$ cat src/rtl/msk_sched_pkg.sv
// Shared constants for the masked AND gadget scheduler: share/randomness widths
// and queue depths, plus the id-width helper used by the top and the arbiter.
package msk_sched_pkg;

  localparam int RND_W     = 4;
  localparam int NSHARES   = 2;
  localparam int RSP_DEPTH = 2;
  localparam int RND_DEPTH = 2;

  // Never narrower than one bit, so a 2-requester build still has a usable id.
  function automatic int id_width(input int n);
    return (n <= 2) ? 1 : $clog2(n);
  endfunction

endpackage

$ cat src/rtl/msk_rr_arbiter.sv
// One-hot round-robin arbiter: the search starts at ptr and wraps modulo NREQ;
// ptr moves past the winner only on cycles where the grant is actually used.
module msk_rr_arbiter
  import msk_sched_pkg::*;
#(
  parameter int NREQ = 4,
  parameter int IDW  = id_width(NREQ)
) (
  input  logic            clk,
  input  logic            rst_n,
  input  logic [NREQ-1:0] req,
  input  logic            advance,
  output logic [NREQ-1:0] grant,
  output logic [IDW-1:0]  grant_idx,
  output logic            any_req
);

  logic [IDW-1:0] ptr;
  logic           found;

  function automatic logic [IDW-1:0] wrap_idx(input logic [IDW-1:0] p, input int j);
    int s;
    s = int'(p) + j;
    if (s >= NREQ) s = s - NREQ;
    return IDW'(s);
  endfunction

  assign any_req = |req;

  always_comb begin
    grant     = '0;
    grant_idx = '0;
    found     = 1'b0;
    for (int j = 0; j < NREQ; j++) begin
      if (!found && req[wrap_idx(ptr, j)]) begin
        found                  = 1'b1;
        grant[wrap_idx(ptr, j)] = 1'b1;
        grant_idx              = wrap_idx(ptr, j);
      end
    end
  end

  always_ff @(posedge clk or negedge rst_n) begin
    if (!rst_n) begin
      ptr <= '0;
    end else if (advance) begin
      ptr <= (int'(grant_idx) == NREQ - 1) ? '0 : grant_idx + IDW'(1);
    end
  end

endmodule

$ cat src/rtl/msk_and_ghpc_sched.sv
// Time-shares one 2-share GHPC masked AND gadget between NREQ requesters, feeding
// it one fresh PRNG word per op and returning tagged results in issue order.
//
// Handshakes: every channel transfers on a cycle where valid && ready are both 1.
// req_ready is a one-hot grant that is only raised for a requester whose
// req_valid is high; rnd_ready and rsp_valid depend only on registered counts.
module msk_and_ghpc_sched
  import msk_sched_pkg::*;
#(
  parameter int NREQ = 4,
  parameter int IDW  = id_width(NREQ)
) (
  input  logic                      clk,
  input  logic                      rst_n,
  input  logic [NREQ-1:0]           req_valid,
  output logic [NREQ-1:0]           req_ready,
  input  logic [NSHARES*NREQ-1:0]   req_a,
  input  logic [NSHARES*NREQ-1:0]   req_b,
  input  logic                      rnd_valid,
  output logic                      rnd_ready,
  input  logic [RND_W-1:0]          rnd_data,
  output logic [NSHARES-1:0]        g_ina,
  output logic [NSHARES-1:0]        g_inb,
  output logic [RND_W-1:0]          g_rnd,
  input  logic [NSHARES-1:0]        g_out,
  output logic                      rsp_valid,
  input  logic                      rsp_ready,
  output logic [IDW-1:0]            rsp_id,
  output logic [NSHARES-1:0]        rsp_share,
  output logic                      busy
);

  // Randomness buffer (2 entries, 1-bit pointers)
  logic [RND_W-1:0] rnd_mem [RND_DEPTH];
  logic             rnd_wr, rnd_rd;
  logic [1:0]       rnd_cnt;
  logic             rnd_push, rnd_pop;

  // Response FIFO (2 entries, 1-bit pointers)
  logic [NSHARES-1:0] rsp_mem_share [RSP_DEPTH];
  logic [IDW-1:0]     rsp_mem_id    [RSP_DEPTH];
  logic               rsp_wr, rsp_rd;
  logic [1:0]         rsp_cnt;
  logic               rsp_push, rsp_pop;

  logic               inflight;
  logic [IDW-1:0]     id_d;
  logic [2:0]         rsp_used;
  logic               credit_ok;
  logic               issue;

  logic [NREQ-1:0]    grant;
  logic [IDW-1:0]     grant_idx;
  logic               any_req;

  msk_rr_arbiter #(
    .NREQ (NREQ),
    .IDW  (IDW)
  ) u_arb (
    .clk       (clk),
    .rst_n     (rst_n),
    .req       (req_valid),
    .advance   (issue),
    .grant     (grant),
    .grant_idx (grant_idx),
    .any_req   (any_req)
  );

  assign rnd_ready = (rnd_cnt < 2'(RND_DEPTH));
  assign rnd_push  = rnd_valid && rnd_ready;
  assign rnd_pop   = issue;

  assign rsp_valid = (rsp_cnt != 2'd0);
  assign rsp_pop   = rsp_valid && rsp_ready;
  assign rsp_push  = inflight;
  assign rsp_id    = rsp_mem_id[rsp_rd];
  assign rsp_share = rsp_mem_share[rsp_rd];

  // An in-flight op already owns a FIFO slot; a same-cycle pop frees one early.
  assign rsp_used  = {1'b0, rsp_cnt} + {2'b0, inflight} - {2'b0, rsp_pop};
  assign credit_ok = (rsp_used < 3'(RSP_DEPTH));
  assign issue     = any_req && (rnd_cnt != 2'd0) && credit_ok;

  assign req_ready = issue ? grant : '0;
  assign g_rnd     = issue ? rnd_mem[rnd_rd] : '0;

  // AND-OR share mux: with no issue every select is 0, so nothing leaks out.
  always_comb begin
    g_ina = '0;
    g_inb = '0;
    for (int i = 0; i < NREQ; i++) begin
      g_ina = g_ina | ({NSHARES{issue & grant[i]}} & req_a[NSHARES*i +: NSHARES]);
      g_inb = g_inb | ({NSHARES{issue & grant[i]}} & req_b[NSHARES*i +: NSHARES]);
    end
  end

  assign busy = inflight || (rsp_cnt != 2'd0) || (rnd_cnt != 2'd0);

  always_ff @(posedge clk or negedge rst_n) begin
    if (!rst_n) begin
      rnd_wr  <= 1'b0;
      rnd_rd  <= 1'b0;
      rnd_cnt <= 2'd0;
      for (int i = 0; i < RND_DEPTH; i++) rnd_mem[i] <= '0;
    end else begin
      if (rnd_push) begin
        rnd_mem[rnd_wr] <= rnd_data;
        rnd_wr          <= ~rnd_wr;
      end
      if (rnd_pop) rnd_rd <= ~rnd_rd;
      case ({rnd_push, rnd_pop})
        2'b10:   rnd_cnt <= rnd_cnt + 2'd1;
        2'b01:   rnd_cnt <= rnd_cnt - 2'd1;
        default: rnd_cnt <= rnd_cnt;
      endcase
    end
  end

  always_ff @(posedge clk or negedge rst_n) begin
    if (!rst_n) begin
      inflight <= 1'b0;
      id_d     <= '0;
    end else begin
      inflight <= issue;
      if (issue) id_d <= grant_idx;
    end
  end

  always_ff @(posedge clk or negedge rst_n) begin
    if (!rst_n) begin
      rsp_wr  <= 1'b0;
      rsp_rd  <= 1'b0;
      rsp_cnt <= 2'd0;
      for (int i = 0; i < RSP_DEPTH; i++) begin
        rsp_mem_share[i] <= '0;
        rsp_mem_id[i]    <= '0;
      end
    end else begin
      if (rsp_push) begin
        rsp_mem_share[rsp_wr] <= g_out;
        rsp_mem_id[rsp_wr]    <= id_d;
        rsp_wr                <= ~rsp_wr;
      end
      if (rsp_pop) rsp_rd <= ~rsp_rd;
      case ({rsp_push, rsp_pop})
        2'b10:   rsp_cnt <= rsp_cnt + 2'd1;
        2'b01:   rsp_cnt <= rsp_cnt - 2'd1;
        default: rsp_cnt <= rsp_cnt;
      endcase
    end
  end

endmodule

$ cat config.mk
export PLATFORM = asap7
export DESIGN_NAME = msk_and_ghpc_sched
export DESIGN_NICKNAME = d
export VERILOG_FILES = /design/src/rtl/msk_sched_pkg.sv /design/src/rtl/msk_rr_arbiter.sv /design/src/rtl/msk_and_ghpc_sched.sv
export SDC_FILE = /design/constraint.sdc
export NUM_CORES = 1
export LEC_CHECK = 0
export ABC_CLOCK_PERIOD_IN_PS = 380
export BUFFER_PORTS_ARGS = -buffer_cell BUFx2_ASAP7_75t_R
export CAP_MARGIN = 20
export CORE_MARGIN = 1
export CORE_UTILIZATION = 45
export CORNER = TC
export CTS_CLUSTER_DIAMETER = 10
export DETAILED_ROUTE_END_ITERATION = 10
export PLACE_DENSITY = 0.83
export SLEW_MARGIN = 20
export SYNTH_ARGS = -nofsm -noshare
export SYNTH_HDL_FRONTEND = slang
export SYNTH_SLANG_ARGS = --single-unit
$ cat constraint.sdc
# times in ps, capacitances in fF
create_clock -name clk -period 380 [get_ports clk]
set_input_delay 114 -clock clk [delete_from_list [all_inputs] [get_ports clk]]
set_output_delay 114 -clock clk [all_outputs]
set_load 2 [all_outputs]
$ cat asap7_excerpts/config.mk
# Some lines of asap7/config.mk
# A value set with ?= is a default, which the design's own settings replace.
export DONT_USE_CELLS          = *x1p*_ASAP7* *xp*_ASAP7*
export DONT_USE_CELLS          += SDF* ICG*
export MIN_ROUTING_LAYER       ?= M2
export MIN_CLK_ROUTING_LAYER   ?= M4
export MAX_ROUTING_LAYER       ?= M7
$ cat asap7_excerpts/tech.lef
# Some lines of asap7/lef/asap7_tech_1x_201209.lef
LAYER M2
  TYPE ROUTING ;
  DIRECTION HORIZONTAL ;
  WIDTH 0.018 ;
  PITCH 0.045 0.036 ;
END M2
LAYER M3
  TYPE ROUTING ;
  DIRECTION VERTICAL ;
  PITCH 0.036 ;
  WIDTH 0.018 ;
END M3
LAYER M4
  TYPE ROUTING ;
  DIRECTION HORIZONTAL ;
  PITCH 0.048 ;
  WIDTH 0.024 ;
END M4
LAYER M5
  TYPE ROUTING ;
  DIRECTION VERTICAL ;
  PITCH 0.048 ;
  WIDTH 0.024 ;
END M5
LAYER M6
  TYPE ROUTING ;
  DIRECTION HORIZONTAL ;
  PITCH 0.064 ;
  WIDTH 0.032 ;
END M6
LAYER M7
  TYPE ROUTING ;
  DIRECTION VERTICAL ;
  PITCH 0.064 ;
  WIDTH 0.032 ;
  TYPE ROUTING ;
  DIRECTION VERTICAL ;
END M7
# Some lines of asap7/lef/asap7sc7p5t_28_R_1x_220121a.lef
SITE asap7sc7p5t
  CLASS CORE ;
  SIZE 0.054 BY 0.270 ;
END asap7sc7p5t
$ cat asap7_excerpts/setRC.tcl
# Some lines of asap7/setRC.tcl
# kohm/um and fF/um, for estimates until the routed wires are extracted.
set_layer_rc -layer M2 -resistance 4.62311E-02 -capacitance 1.84542E-01
set_layer_rc -layer M3 -resistance 3.63251E-02 -capacitance 1.53955E-01
set_layer_rc -layer M4 -resistance 2.03083E-02 -capacitance 1.89434E-01
set_layer_rc -layer M5 -resistance 1.93005E-02 -capacitance 1.71593E-01
set_layer_rc -layer M6 -resistance 1.18619E-02 -capacitance 1.76146E-01
set_layer_rc -layer M7 -resistance 1.25311E-02 -capacitance 1.47030E-01
set_wire_rc -signal -resistance 3.23151E-02 -capacitance 1.73323E-01
set_wire_rc -clock -resistance 5.13971E-02 -capacitance 1.44549E-01
$ cat asap7_excerpts/cells.lib
/* Excerpt of the cell library that the flow read, with its values unchanged. It holds, for a
   selection of cell families, the type with the most total area after synthesis of the first run.
   Some cells of the worst setup path after synthesis of the first run are included. Some of that
   path's arcs have their delay table, with only the index points near the path's slews and loads.
   Where several tables fit an arc's edges, the slowest sets its delay; tables that set no delay on
   this path are left out. All files have the units and conditions of the first. Other cells,
   attributes and tables are omitted. */
/* asap7/lib/NLDM/asap7sc7p5t_AO_RVT_TT_nldm_211120.lib.gz */
library (asap7sc7p5t_AO_RVT_TT_nldm_211120) {
  delay_model : table_lookup;
  capacitive_load_unit (1,ff);
  leakage_power_unit : "1pW";
  time_unit : "1ps";
  voltage_unit : "1V";
  nom_temperature : 25;
  nom_voltage : 0.7;
  operating_conditions (PVT_0P7V_25C) {
    process : 1;
    temperature : 25;
    voltage : 0.7;
  }
  cell (AO21x1_ASAP7_75t_R) {
    area : 0.08748;
    leakage_power () {
      value : 121.333;
    }
    pin (Y) {
      direction : output;
      function : "(A1 * A2) + (B)";
      max_capacitance : 46.08;
    }
    pin (A1) {
      direction : input;
      capacitance : 0.556025;
      rise_capacitance : 0.556025;
      fall_capacitance : 0.547479;
    }
    pin (A2) {
      direction : input;
      capacitance : 0.57002;
      rise_capacitance : 0.57002;
      fall_capacitance : 0.56961;
    }
    pin (B) {
      direction : input;
      capacitance : 0.570737;
      rise_capacitance : 0.56451;
      fall_capacitance : 0.570737;
    }
  }
}
/* asap7/lib/NLDM/asap7sc7p5t_INVBUF_RVT_TT_nldm_220122.lib.gz */
library (asap7sc7p5t_INVBUF_RVT_TT_nldm_211120) {
  lu_table_template (delay_template_7x7_x1) {
    variable_1 : input_net_transition;
    variable_2 : total_output_net_capacitance;
  }
  cell (BUFx6f_ASAP7_75t_R) {
    area : 0.1458;
    pin (Y) {
      direction : output;
      function : "A";
      max_capacitance : 184.32;
      timing () {
        related_pin : "A";
        timing_sense : positive_unate;
        timing_type : combinational;
        cell_fall (delay_template_7x7_x1) {
          index_1 ("5, 10, 20");
          index_2 ("2.88, 5.76, 11.52, 23.04");
          values ( \
            "15.8558, 18.1043, 21.8641, 28.5753", \
            "17.6858, 19.9362, 23.7036, 30.4251", \
            "21.2604, 23.4789, 27.2467, 33.9522" \
          );
        }
      }
    }
    pin (A) {
      direction : input;
      capacitance : 1.20287;
      rise_capacitance : 1.20169;
      fall_capacitance : 1.20287;
    }
  }
  cell (INVx1_ASAP7_75t_R) {
    area : 0.04374;
    leakage_power () {
      value : 51.1588;
    }
    pin (Y) {
      direction : output;
      function : "!A";
      max_capacitance : 46.08;
    }
    pin (A) {
      direction : input;
      capacitance : 0.619928;
      rise_capacitance : 0.619928;
      fall_capacitance : 0.619647;
    }
  }
}
/* asap7/lib/NLDM/asap7sc7p5t_OA_RVT_TT_nldm_211120.lib.gz */
library (asap7sc7p5t_OA_RVT_TT_nldm_211120) {
  lu_table_template (delay_template_7x7_x1) {
    variable_1 : input_net_transition;
    variable_2 : total_output_net_capacitance;
  }
  cell (OA211x2_ASAP7_75t_R) {
    area : 0.11664;
    pin (Y) {
      direction : output;
      function : "(A1 * B * C) + (A2 * B * C)";
      max_capacitance : 92.16;
      timing () {
        related_pin : "B";
        timing_sense : positive_unate;
        timing_type : combinational;
        when : "(A1 * A2 * C)";
        cell_fall (delay_template_7x7_x1) {
          index_1 ("10, 20, 40");
          index_2 ("1.44, 2.88");
          values ( \
            "36.8354, 40.8781", \
            "40.1358, 44.159", \
            "47.7278, 51.6978" \
          );
        }
      }
      timing () {
        related_pin : "C";
        timing_sense : positive_unate;
        timing_type : combinational;
        when : "(A1 * A2 * B)";
        cell_fall (delay_template_7x7_x1) {
          index_1 ("10, 20, 40");
          index_2 ("1.44, 2.88");
          values ( \
            "38.6479, 42.7264", \
            "42.104, 46.1781", \
            "49.774, 53.8421" \
          );
        }
      }
    }
    pin (A1) {
      direction : input;
      capacitance : 0.488092;
      rise_capacitance : 0.483123;
      fall_capacitance : 0.488092;
    }
    pin (A2) {
      direction : input;
      capacitance : 0.516908;
      rise_capacitance : 0.516651;
      fall_capacitance : 0.516908;
    }
    pin (B) {
      direction : input;
      capacitance : 0.393812;
      rise_capacitance : 0.393812;
      fall_capacitance : 0.387549;
    }
    pin (C) {
      direction : input;
      capacitance : 0.404454;
      rise_capacitance : 0.404454;
      fall_capacitance : 0.395856;
    }
  }
  cell (OA21x2_ASAP7_75t_R) {
    area : 0.10206;
    leakage_power () {
      value : 177.822;
    }
    pin (Y) {
      direction : output;
      function : "(A1 * B) + (A2 * B)";
      max_capacitance : 92.16;
    }
    pin (A1) {
      direction : input;
      capacitance : 0.554684;
      rise_capacitance : 0.547145;
      fall_capacitance : 0.554684;
    }
    pin (A2) {
      direction : input;
      capacitance : 0.584891;
      rise_capacitance : 0.583924;
      fall_capacitance : 0.584891;
    }
    pin (B) {
      direction : input;
      capacitance : 0.572654;
      rise_capacitance : 0.572654;
      fall_capacitance : 0.565111;
    }
  }
}
/* asap7/lib/NLDM/asap7sc7p5t_SEQ_RVT_TT_nldm_220123.lib */
library (asap7sc7p5t_SEQ_RVT_TT_nldm_220123) {
  cell (DFFASRHQNx1_ASAP7_75t_R) {
    area : 0.37908;
    leakage_power () {
      value : 288.555;
    }
    pin (QN) {
      direction : output;
      function : "IQN";
      max_capacitance : 46.08;
    }
    pin (CLK) {
      direction : input;
      capacitance : 0.462899;
      rise_capacitance : 0.462899;
      fall_capacitance : 0.461096;
    }
    pin (D) {
      direction : input;
      capacitance : 0.561679;
      rise_capacitance : 0.561679;
      fall_capacitance : 0.558755;
    }
    pin (RESETN) {
      direction : input;
      capacitance : 0.73979;
      rise_capacitance : 0.73979;
      fall_capacitance : 0.737324;
    }
    pin (SETN) {
      direction : input;
      capacitance : 1.07945;
      rise_capacitance : 1.07724;
      fall_capacitance : 1.07945;
    }
    ff (IQN,IQNN) {
      clear : "!SETN";
      clocked_on : "CLK";
      next_state : "!D";
      preset : "!RESETN";
    }
  }
}
/* asap7/lib/NLDM/asap7sc7p5t_SIMPLE_RVT_TT_nldm_211120.lib.gz */
library (asap7sc7p5t_SIMPLE_RVT_TT_nldm_211120) {
  lu_table_template (delay_template_7x7_x1) {
    variable_1 : input_net_transition;
    variable_2 : total_output_net_capacitance;
  }
  cell (NAND2x1_ASAP7_75t_R) {
    area : 0.08748;
    leakage_power () {
      value : 91.2355;
    }
    pin (Y) {
      direction : output;
      function : "(!A) + (!B)";
      max_capacitance : 46.08;
    }
    pin (A) {
      direction : input;
      capacitance : 0.990183;
      rise_capacitance : 0.990183;
      fall_capacitance : 0.953971;
    }
    pin (B) {
      direction : input;
      capacitance : 0.990331;
      rise_capacitance : 0.988843;
      fall_capacitance : 0.990331;
    }
  }
  cell (OR4x1_ASAP7_75t_R) {
    area : 0.10206;
    pin (Y) {
      direction : output;
      function : "(A) + (B) + (C) + (D)";
      max_capacitance : 46.08;
      timing () {
        related_pin : "B";
        timing_sense : positive_unate;
        timing_type : combinational;
        cell_fall (delay_template_7x7_x1) {
          index_1 ("10, 20");
          index_2 ("0.72, 1.44");
          values ( \
            "35.3552, 39.434", \
            "37.5363, 41.6042" \
          );
        }
      }
    }
    pin (A) {
      direction : input;
      capacitance : 0.596175;
      rise_capacitance : 0.596175;
      fall_capacitance : 0.592498;
    }
    pin (B) {
      direction : input;
      capacitance : 0.551855;
      rise_capacitance : 0.541074;
      fall_capacitance : 0.551855;
    }
    pin (C) {
      direction : input;
      capacitance : 0.547777;
      rise_capacitance : 0.537029;
      fall_capacitance : 0.547777;
    }
    pin (D) {
      direction : input;
      capacitance : 0.567232;
      rise_capacitance : 0.554792;
      fall_capacitance : 0.567232;
    }
  }
}
; Cells and area after synthesis of the first run, for the excerpt's cell types
[synth_cells_by_type]
columns = cell, count, area_um2
row1 = DFFASRHQNx1, 29, 10.993
row2 = OA21x2, 24, 2.449
row3 = NAND2x1, 21, 1.837
row4 = AO21x1, 13, 1.137
row5 = INVx1, 25, 1.094
row6 = OA211x2, 8, 0.933
row7 = BUFx6f, 3, 0.437
row8 = OR4x1, 2, 0.204
row9 = types not in the excerpt (16), 57, 6.007
row10 = all cells, 182, 25.092

; Worst setup path after synthesis of the first run, arc by arc
; Ideal clock, no wire load.
[synth_launch]
path_kind = input port to output port
input_arrival_ps = 114.0
[synth_path_arcs]
columns = cell, arc, edges, input_slew_ps, output_load_fF, arc_delay_ps
row1 = BUFx6f, A to Y, fall to fall, 0.0, 5.55, 16.1
row2 = OR4x1, B to Y, fall to fall, 11.0, 0.40, 33.7
row3 = OA211x2, C to Y, fall to fall, 11.7, 2.60, 42.5
row4 = BUFx6f, A to Y, fall to fall, 19.6, 6.51, 23.8
row5 = BUFx6f, A to Y, fall to fall, 12.2, 6.26, 21.0
row6 = OA211x2, B to Y, fall to fall, 11.8, 2.00, 39.0
[synth_path_end]
t_arrival_ps = 290.3
required_ps = 266.0
slack_ps = -24.3

==> reports/metrics.cfg, run 1 <==
[finish]
final_cell_area_um2=33.8
n_antenna_cell=0
final_common_cell=BUFx2
seq_area_um2=11.0
stdcell_count=329
nFillCells=294
finish.utilization_pct=62.6
multi_input_comb_area_um2=12.2
final_cell_mix=BUFx2, DFFASRHQNx1, TIEHIx1
nets=305
syn2layout_area_growth_pct=34.5
layout-drive-gt1-share_pct=43.6

[clock_network]
cts_tree=done
clockBufferDepth=2
insertion_delay_ps=49
postCtsHoldBufs=0
cts_sinks=29
cts-root-buf=BUFx2
numCtsBuffers=5
htree_levels=2
clk_pin_slew_ps=26

[yosys]
syn_area_per_cell_um2=0.138
synth_cells=182
netlist-cell-type-count=24
syn-cell-area_um2=25.1
synth-seq-cells=29
yosysSeqAreaShare_pct=43.8
yosysWarnings=1

[sta]
rsz0062_at_grt=true
slew_viol_final=0
hold_violations=0
worst_pin_slew_ps=123
setup_viol=12
fin_worst_skew_ps=4.04
fin_ws_ps=-33.4
min_period_ps=413
min_period_over_period_pct=109
relSlewSlack_pct=61.4
timing.fmax_mhz=2420

[min_path]
hp-class=flip-flop to flip-flop
holdPathStages=1
whs_endpoint=rnd_cnt[1]
hold_start=rnd_cnt[0]

[setup_path]
path_class=primary input to primary output
crit_path_start_kind=primary input
worstPathArrival_ps=299
required_ps=266
r2r-end=u_arb.ptr[0]
r2r_cells=8
r2r-start=rsp_cnt[1]
reg2reg_slack_ps=55
end_kind=primary output
crit_path_max_fanout=7

[floorplan]
start_util_pct=46.5
dieArea_um2=89.6
rows=27
coreArea_um2=53.9
io_pins=49
fp.dieW_um=9.47
fp.dieH_um=9.47

[place]
dp_slack_ps=-38.3
io_buffer_count=48
gp_congestion=0.565
placed_cells=317
dpl.hpwl_um=374
post_dp_cell_area_um2=31.8

[grt]
grt_max_degree=30
grt_pass1_wl_um=820
overflow=0
grt_usage_pct=7.19
first_global_vias=1870

[routing]
first_iter_violations=45
avgViaCountPerCell=6.15
drtPass1Iterations=3
vias=2023
m2_length_um=183
final_antenna_net_count=0
routed.top_layer=M5
drc=0
m3_length_um=232
wire_per_inst_um=1.53
dr_wl_m4_um=68
postRouteWirelength_um=503

[power_and_ir_drop]
power_uw=660
ir_worst_vdd_mv=4.09
cellPowerDensity_mw_per_mm2=19600
cellLeakagePower_nw=23.8

[status]
violations=setup timing
status=finished, violations left

[flow_run]
drv_cap=0

## synthesized netlist by cell type
cell type / n / area [µm²]
AND5x1: 1 / 0.117
XOR2x2: 1 / 0.160
OA211x2: 8 / 0.933
OA21x2: 24 / 2.45
OAI22x1: 1 / 0.146
BUFx6f: 3 / 0.437
OR3x1: 4 / 0.350
AOI21x1: 4 / 0.467
NOR2x1: 11 / 0.962
NAND2x1: 21 / 1.84
TIEHIx1: 1 / 0.0437
DFFASRHQNx1: 29 / 11.0
XNOR2x2: 5 / 0.802
AO221x1: 2 / 0.292
AO32x1: 8 / 0.933
AND2x2: 6 / 0.525
OAI21x1: 2 / 0.233
AO22x1: 2 / 0.262
OR4x1: 2 / 0.204
AO21x1: 13 / 1.14
AND3x1: 2 / 0.175
AO21x2: 1 / 0.102
INVx1: 25 / 1.09
BUFx2: 6 / 0.437
## kinds of logic (layout without fill, tap and decap cells)
family,after synthesis,count (layout),share of synthesized area (%)
and+or+nand+nor,47,47,16.6
buffers and inverters,34,99,7.84
other,1,29,0.174
DFF,29,29,43.8
xor gates and xnor gates,6,6,3.83
AOI/OAI and AO/OA,65,65,27.7
## repair_timing
| item | 4_1_cts | 5_1_grt |
|---|---|---|
| endpoints found under the setup margin | 12 | 12 |
| gates resized for setup | 23 | 3 |
| gates cloned | 1 | 0 |
| pin swaps | 5 | 3 |
| setup buffers | 2 | 2 |
## critical path, stage by stage
cell and delay, ps:
BUFx2 24, OR4x1 40, OA211x2 52, BUFx6f 26
AND3x1 19, BUFx3 21
## power by group
part	internal, mW	switching [mW]	total [mW]	leakage (nW)
logic	0.231	0.171	0.402	17.9
clock network	0.0247	0.0289	0.0536	0.648
registers	0.160	0.0445	0.205	5.20
total	0.416	0.244	0.660	23.8
## registers in the layout, summed over array words and instances, names as in the netlist
signal         flops
u_arb.ptr          2
rnd_cnt            2
rnd_mem            8
rsp_cnt            2
rsp_mem_share      4
rnd_wr             1
rnd_rd             1
rsp_wr             1
rsp_rd             1
inflight           1
id_d               2
rsp_mem_id         4
## worst max-delay path by stage
stage                    to  cells after the start  slack, ps         start
6_report       req_ready[2]                      6        -33  req_valid[0]
5_1_grt        req_ready[2]                      6        -41    rsp_cnt[1]
4_1_cts            g_rnd[3]                      5        -33    rsp_cnt[1]
3_5_place_dp   req_ready[1]                      7        -38     rsp_ready
3_3_place_gp   req_ready[1]                      7        -37     rsp_ready
2_1_floorplan      g_rnd[2]                      6        -18     rsp_ready
## layer usage
layer	GRT usage (%)	up-vias
M4	4.16	18
M2	15.0	1105
M3	13.3	125
M1	-	775
M6	0	0
M5	3.04	0
M7	0	-
## final cells by class
| cell class | count | area share, % |
|---|---|---|
| multi-input cells | 118 | 36.0 |
| flip-flops and latches | 29 | 32.6 |
| repair buffers | 67 | 17.9 |
| well taps | 54 | 4.67 |
| tie cells | 29 | 3.76 |
| inverters | 25 | 3.24 |
| clock buffers | 7 | 1.81 |
## per-stage QoR
step	hold WS, ps	TNS, ps
floorplan	60.8	-19.3
global placement	64.7	-388
detailed placement	64.6	-400
CTS	63.3	-366
global route	64.8	-454
finish	63.4	-368
(Power assumes the default switching activity.)
==> run 2, diff against run 1 <==
--- a/config.mk
+++ b/config.mk
@@ -5,7 +5,6 @@
 export SDC_FILE = /design/constraint.sdc
 export NUM_CORES = 1
 export LEC_CHECK = 0
-export ABC_CLOCK_PERIOD_IN_PS = 380
 export BUFFER_PORTS_ARGS = -buffer_cell BUFx2_ASAP7_75t_R
 export CAP_MARGIN = 20
 export CORE_MARGIN = 1
@@ -13,7 +12,7 @@
 export CORNER = TC
 export CTS_CLUSTER_DIAMETER = 10
 export DETAILED_ROUTE_END_ITERATION = 10
-export PLACE_DENSITY = 0.83
+export PLACE_DENSITY = 0.8
 export SLEW_MARGIN = 20
 export SYNTH_ARGS = -nofsm -noshare
 export SYNTH_HDL_FRONTEND = slang
==> constraint.sdc (replaced) <==
# times in ps, capacitances in fF
create_clock -name clk -period 490 [get_ports clk]
set_input_delay 147 -clock clk [delete_from_list [all_inputs] [get_ports clk]]
set_output_delay 147 -clock clk [all_outputs]
set_load 1 [all_outputs]
==> run 2 against run 1 <==
Compared with the run above: first-iteration DRC count down 42%; worst hold slack better by 0.097 ps; sequential cell count unchanged; die area unchanged; the run now ends clean; non-clock buffer count down 11; setup slack better by 42 ps; highest routed layer unchanged; via count down 4.6%; largest power group unchanged; routed wire length down 6.8%; sequential power down 17%; clock skew up 0.17 ps; cell area down 5.6%.
==> reports/metrics.cfg, run 2 (synthesis results as in run 1) <==
[min_path]
hp-class=flip-flop to flip-flop
holdPathStages=1  ; unchanged

[finish]
largest_reg_flops=8  ; unchanged
nets=294  ; -3.6%
n_antenna_cell=0  ; unchanged
syn2layout_area_growth_pct=27.0
multi_input_comb_area_um2=12.1  ; -0.60%
final_common_cell=BUFx2
top_regs=rnd_mem: 8 flops, rsp_mem_id: 4 flops, rsp_mem_share: 4 flops
nFillCells=291  ; -1.0%
final_cell_mix=BUFx2, DFFASRHQNx1, TIEHIx1
largest-register=rnd_mem
layout-drive-gt1-share_pct=41.1  ; -2.5 points
seq_area_um2=11.0  ; unchanged

[clock_network]
htree_levels=2  ; unchanged
clockBufferDepth=2  ; unchanged
postCtsHoldBufs=0  ; unchanged
cts-root-buf=BUFx2
cts_sinks=29  ; unchanged
ctsResizeCount=0  ; -100%
insertion_delay_ps=49  ; about the same
numCtsBuffers=5  ; unchanged
clk_pin_slew_ps=27  ; about the same
cts_setup_buffers=0  ; -2
cts_tree=done

[sta]
timing.fmax_mhz=2080
fin_worst_skew_ps=4.21  ; +0.165 ps
setup_viol=0  ; -12
min_period_ps=481
timing.hold.ws_ps=63.5  ; +0.0974 ps
relSlewSlack_pct=61.2  ; -0.25 points
fin_tns_setup_ps=0  ; +368 ps
rsz0062_at_grt=false
worst_pin_slew_ps=124  ; +0.787 ps
fin_ws_ps=9.04  ; +42.5 ps
hold_violations=0  ; unchanged
slew_viol_final=0  ; unchanged
min_period_over_period_pct=98.2

[floorplan]
io_pins=49  ; unchanged
start_util_pct=46.5  ; unchanged
fp.dieH_um=9.47  ; unchanged
rows=27  ; unchanged
dieArea_um2=89.6  ; unchanged
coreArea_um2=53.9  ; unchanged
fp.dieW_um=9.47  ; unchanged

[grt]
grt_pass1_wl_um=792  ; -3.4%
grt_max_degree=30  ; unchanged
first_global_vias=1837  ; -1.8%
grt_usage_pct=6.88  ; -0.31 points
overflow=0  ; unchanged

[routing]
first_iter_violations=26  ; -42%
postRouteWirelength_um=469  ; -6.8%
drc=0  ; unchanged
avgViaCountPerCell=6.05  ; -1.6%
final_antenna_net_count=0  ; unchanged
dr_wl_m4_um=59  ; -13%
drtPass1Iterations=3  ; unchanged
vias=1930  ; -4.6%
wire_per_inst_um=1.47  ; -3.8%
m3_length_um=217  ; -6.5%
m2_length_um=173  ; -5.5%

[setup_path]
end_kind=primary output
reg2reg_slack_ps=175  ; +120 ps
cp-startpoint=rsp_ready
worstPathArrival_ps=334  ; +35 ps
r2r-end=u_arb.ptr[0]
worstSetupEndpoint=req_ready[1]
r2r_cells=7  ; -1
path_class=primary input to primary output
crit_path_max_fanout=10  ; +3
r2r-start=inflight
required_ps=343  ; +77 ps
crit_path_start_kind=primary input

[place]
dpl.hpwl_um=369  ; -1.3%
dp_slack_ps=11.8  ; +50.1 ps
io_buffer_count=48  ; unchanged
gp_congestion=0.588  ; +4.0%

[power_and_ir_drop]
cellPowerDensity_mw_per_mm2=14200  ; -28%
ir_worst_vdd_mv=2.79  ; -32%
cellLeakagePower_nw=20.4  ; -14%

[status]
status=complete, no violations

[flow_run]
drv_cap=0  ; unchanged

-- run 2: layout make-up --
type                            instances  area share, %
Multi-Input combinational cell        118           37.9
Sequential cell                        29           34.5
Timing Repair Buffer                   56           13.4
Tap cell                               54           4.94
Tie cell                               29           3.98
Inverter                               25           3.43
Clock buffer                            8           1.83
-- run 2: metrics by stage --
| step | cells | power (mW) | area, µm² | utilization [%] |
|---|---|---|---|---|
| 2_1_floorplan | 210 | 0.366 | 26.3 | - |
| 3_3_place_gp | 311 | 0.412 | 31.3 | 58.0 |
| 3_5_place_dp | 311 | 0.415 | 31.3 | 58.0 |
| 4_1_cts | 319 | 0.453 | 31.9 | 59.1 |
| 5_1_grt | 319 | 0.469 | 31.9 | 59.1 |
| 6_report | 319 | 0.451 | 31.9 | 59.1 |
-- run 2: power breakdown --
| part | total [mW] | internal (mW) | leakage [nW] | switching, mW |
|---|---|---|---|---|
| Sequential | 0.170 | 0.124 | 5.20 | 0.0452 |
| Combinational | 0.243 | 0.142 | 14.6 | 0.101 |
| Clock | 0.0382 | 0.0163 | 0.546 | 0.0219 |
| Total | 0.451 | 0.283 | 20.4 | 0.169 |
-- run 2: layer usage --
metal  track usage [%]  share of wire [%]
M2                14.0                 37
M4                4.07                 13
M3                13.0                 46
M6                   0                  0
M5                2.85                4.1
M7                   0                  0
-- run 2: worst max-delay path, cell delays in order --
cell and delay [ps]:
BUFx2 19, OA21x2 24, AO21x1 26, OA211x2 47, BUFx6f 26, AND2x2 23
BUFx2 20
-- run 2: how the worst min path moves through the flow --
stage / from / to
floorplan: rnd_cnt[0] / rnd_cnt[1]
global placement: rnd_cnt[0] / rnd_cnt[1]
detailed placement: rnd_cnt[0] / rnd_cnt[1]
CTS: rnd_cnt[0] / rnd_cnt[1]
global route: rnd_cnt[0] / rnd_cnt[1]
finish: rnd_cnt[0] / rnd_cnt[1]
==> run 3, diff against run 2 <==
--- a/config.mk
+++ b/config.mk
@@ -5,14 +5,14 @@
 export SDC_FILE = /design/constraint.sdc
 export NUM_CORES = 1
 export LEC_CHECK = 0
-export BUFFER_PORTS_ARGS = -buffer_cell BUFx2_ASAP7_75t_R
 export CAP_MARGIN = 20
 export CORE_MARGIN = 1
 export CORE_UTILIZATION = 45
 export CORNER = TC
 export CTS_CLUSTER_DIAMETER = 10
 export DETAILED_ROUTE_END_ITERATION = 10
-export PLACE_DENSITY = 0.8
+export DONT_BUFFER_PORTS = 1
+export PLACE_DENSITY = 0.72
 export SLEW_MARGIN = 20
 export SYNTH_ARGS = -nofsm -noshare
 export SYNTH_HDL_FRONTEND = slang
==> run 3 against run 2 <==
Compared with the run above: count of clock-buffer cells in the layout is 1 lower; worst hold slack barely moved; clock skew shrank 0.42 ps; first-iteration DRC count rose by 38%; combinational power down 18%; largest cell class unchanged.
==> reports/metrics.cfg, run 3 (synthesis results as in run 1) <==
[clock_network]
htree_levels=2  ; unchanged
cts_tree=done
ctsResizeCount=0  ; unchanged
clockBufferDepth=2  ; unchanged
cts-root-buf=BUFx2
insertion_delay_ps=48  ; about the same
postCtsHoldBufs=0  ; unchanged
cts_setup_buffers=0  ; unchanged
cts_sinks=29  ; unchanged
numCtsBuffers=5  ; unchanged
clk_pin_slew_ps=25  ; about the same

[flow_run]
drv_cap=0  ; unchanged

[finish]
largest_reg_flops=8  ; unchanged
largest-register=rnd_mem
stdcell_count=263  ; -18%
nFillCells=281  ; -3.4%
final_cell_mix=DFFASRHQNx1, TIEHIx1, INVx1
nets=239  ; -19%
n_antenna_cell=0  ; unchanged
layout-drive-gt1-share_pct=25.4  ; -16 points
finish.utilization_pct=51.4  ; -7.7 points
seq_area_um2=11.0  ; unchanged
multi_input_comb_area_um2=12.1  ; unchanged
syn2layout_area_growth_pct=10.5
top_regs=rnd_mem: 8 flops, rsp_mem_id: 4 flops, rsp_mem_share: 4 flops

[place]
io_buffer_count=0  ; -100%
dpl.hpwl_um=313  ; -15%
placed_cells=256  ; -18%
gp_congestion=0.572  ; -2.6%

[power_and_ir_drop]
comb_power_share_pct=48.7  ; -5.2 points
power_uw=410  ; -9.1%
p_switching_uw=154  ; -8.7%
ir_worst_vdd_mv=2.37  ; -15%
cellLeakagePower_nw=16.0  ; -21%
swShare_pct=37.5  ; +0.18 points
cellPowerDensity_mw_per_mm2=14800  ; +4.4%
pwr-share-clk_pct=10.0  ; +1.5 points
seqPwrFrac_pct=41.3  ; +3.7 points
p_int_uw=256  ; -9.4%

[sta]
worst_pin_slew_ps=88.1  ; -36.2 ps
fin_worst_skew_ps=3.78  ; -0.424 ps
timing.fmax_mhz=2250  ; +8.0%
relSlewSlack_pct=72.5  ; +11 points
min_period_ps=445  ; -35.7 ps
min_period_over_period_pct=90.9  ; -7.3 points
rsz0062_at_grt=false
setup_viol=0  ; unchanged
hold_violations=0  ; unchanged
fin_tns_setup_ps=0  ; unchanged
slew_viol_final=0  ; unchanged

[min_path]
hp-class=flip-flop to flip-flop
holdPathStages=1  ; unchanged

[floorplan]
coreArea_um2=53.9  ; unchanged
rows=27  ; unchanged
io_pins=49  ; unchanged
fp.dieH_um=9.47  ; unchanged
dieArea_um2=89.6  ; unchanged
fp.dieW_um=9.47  ; unchanged
start_util_pct=46.5  ; unchanged

[routing]
avgViaCountPerCell=6.30  ; +4.1%
first_iter_violations=36  ; +38%
drc=0  ; unchanged
final_antenna_net_count=0  ; unchanged
drtPass1Iterations=4  ; +1
vias=1657  ; -14%
postRouteWirelength_um=414  ; -12%
wire_per_inst_um=1.57  ; +7.1%

[grt]
grt_pass1_wl_um=684  ; -14%
grt_usage_pct=6.03  ; -0.85 points
overflow=0  ; unchanged
first_global_vias=1580  ; -14%
grt_max_degree=30  ; unchanged

[setup_path]
worstPathArrival_ps=298  ; -36 ps
path_buf_inv=0  ; -3
end_kind=primary output
crit_path_max_fanout=14  ; +4
crit_cells=4  ; -3
path_cells=OA21x2, AO21x1, OA211x2, OA211x2
r2r_cells=6  ; -1
crit_path_frequent_cell=OA211x2
critPathMaxStageDelay_ps=55  ; +8 ps
path_class=primary input to primary output
crit_path_start_kind=primary input
crit_family=compound AO/OA/AOI/OAI gates
crit_path_top_delay_cell=OA211x2
required_ps=343  ; about the same

[status]
status=complete, no violations

[run 3: cell count changes in the layout (fill, tap and decap cells not counted), sizes merged]
| cell | before | now |
|---|---|---|
| BUF | 64 | 8 |
[run 3: worst paths after layout]
check | endpoint | slack [ps] | startpoint
max | g_rnd[1] | 45 | rsp_ready
min | rnd_cnt[1] | 63 | rnd_cnt[0]
max reg2reg | u_arb.ptr[0] | 181 | inflight
min reg2reg | rnd_cnt[1] | 63 | rnd_cnt[0]
max in group asynchronous | rnd_mem[1] | 402 | rst_n
min in group asynchronous | rsp_mem_id[1] | 71 | rst_n
[run 3: cell type report]
class	instances	share of cell area [%]
clock buffers	7	2.21
tie cells	29	4.58
repair buffers	1	0.316
multi-input cells	118	43.6
well taps	54	5.68
flip-flops and latches	29	39.7
inverters	25	3.95
[run 3: worst register-to-register path: stages, from the launching register on]
cell and delay [ps]:
DFFASRHQNx1 85, OA21x2 33, AO21x1 24, OA211x2 55, BUFx3 39, OA211x2 44, AOI21x1 14
[run 3: routing by layer]
| metal | vias to the layer above | routed length (µm) | global-route usage, % | share of wire (%) |
|---|---|---|---|---|
| M7 | - | 0 | 0 | 0 |
| M6 | 0 | 0 | 0 | 0 |
| M5 | 0 | 23 | 2.95 | 5.6 |
| M4 | 26 | 74 | 5.32 | 18 |
| M3 | 115 | 173 | 10.3 | 42 |
| M2 | 873 | 144 | 11.5 | 35 |
| M1 | 643 | - | - | - |
[run 3: metrics by stage]
stage | cell area (µm²) | setup slack (ps) | hold slack [ps]
after floorplan | 26.3 | 22.5 | 60.9
after global placement | 27.1 | 45.8 | 64.6
after detailed placement | 27.1 | 44.9 | 64.4
after CTS | 27.7 | 44.9 | 63.2
after global routing | 27.7 | 35.0 | 64.5
final | 27.7 | 44.8 | 63.5
[run 3: power groups by stage]
stage | registers (mW) | logic (mW) | clock network [mW]
2_1_floorplan | 0.154 | 0.211 | 0
3_3_place_gp | 0.172 | 0.199 | 0
3_5_place_dp | 0.172 | 0.201 | 0
4_1_cts | 0.170 | 0.201 | 0.0413
5_1_grt | 0.173 | 0.210 | 0.0434
6_report | 0.169 | 0.200 | 0.0408
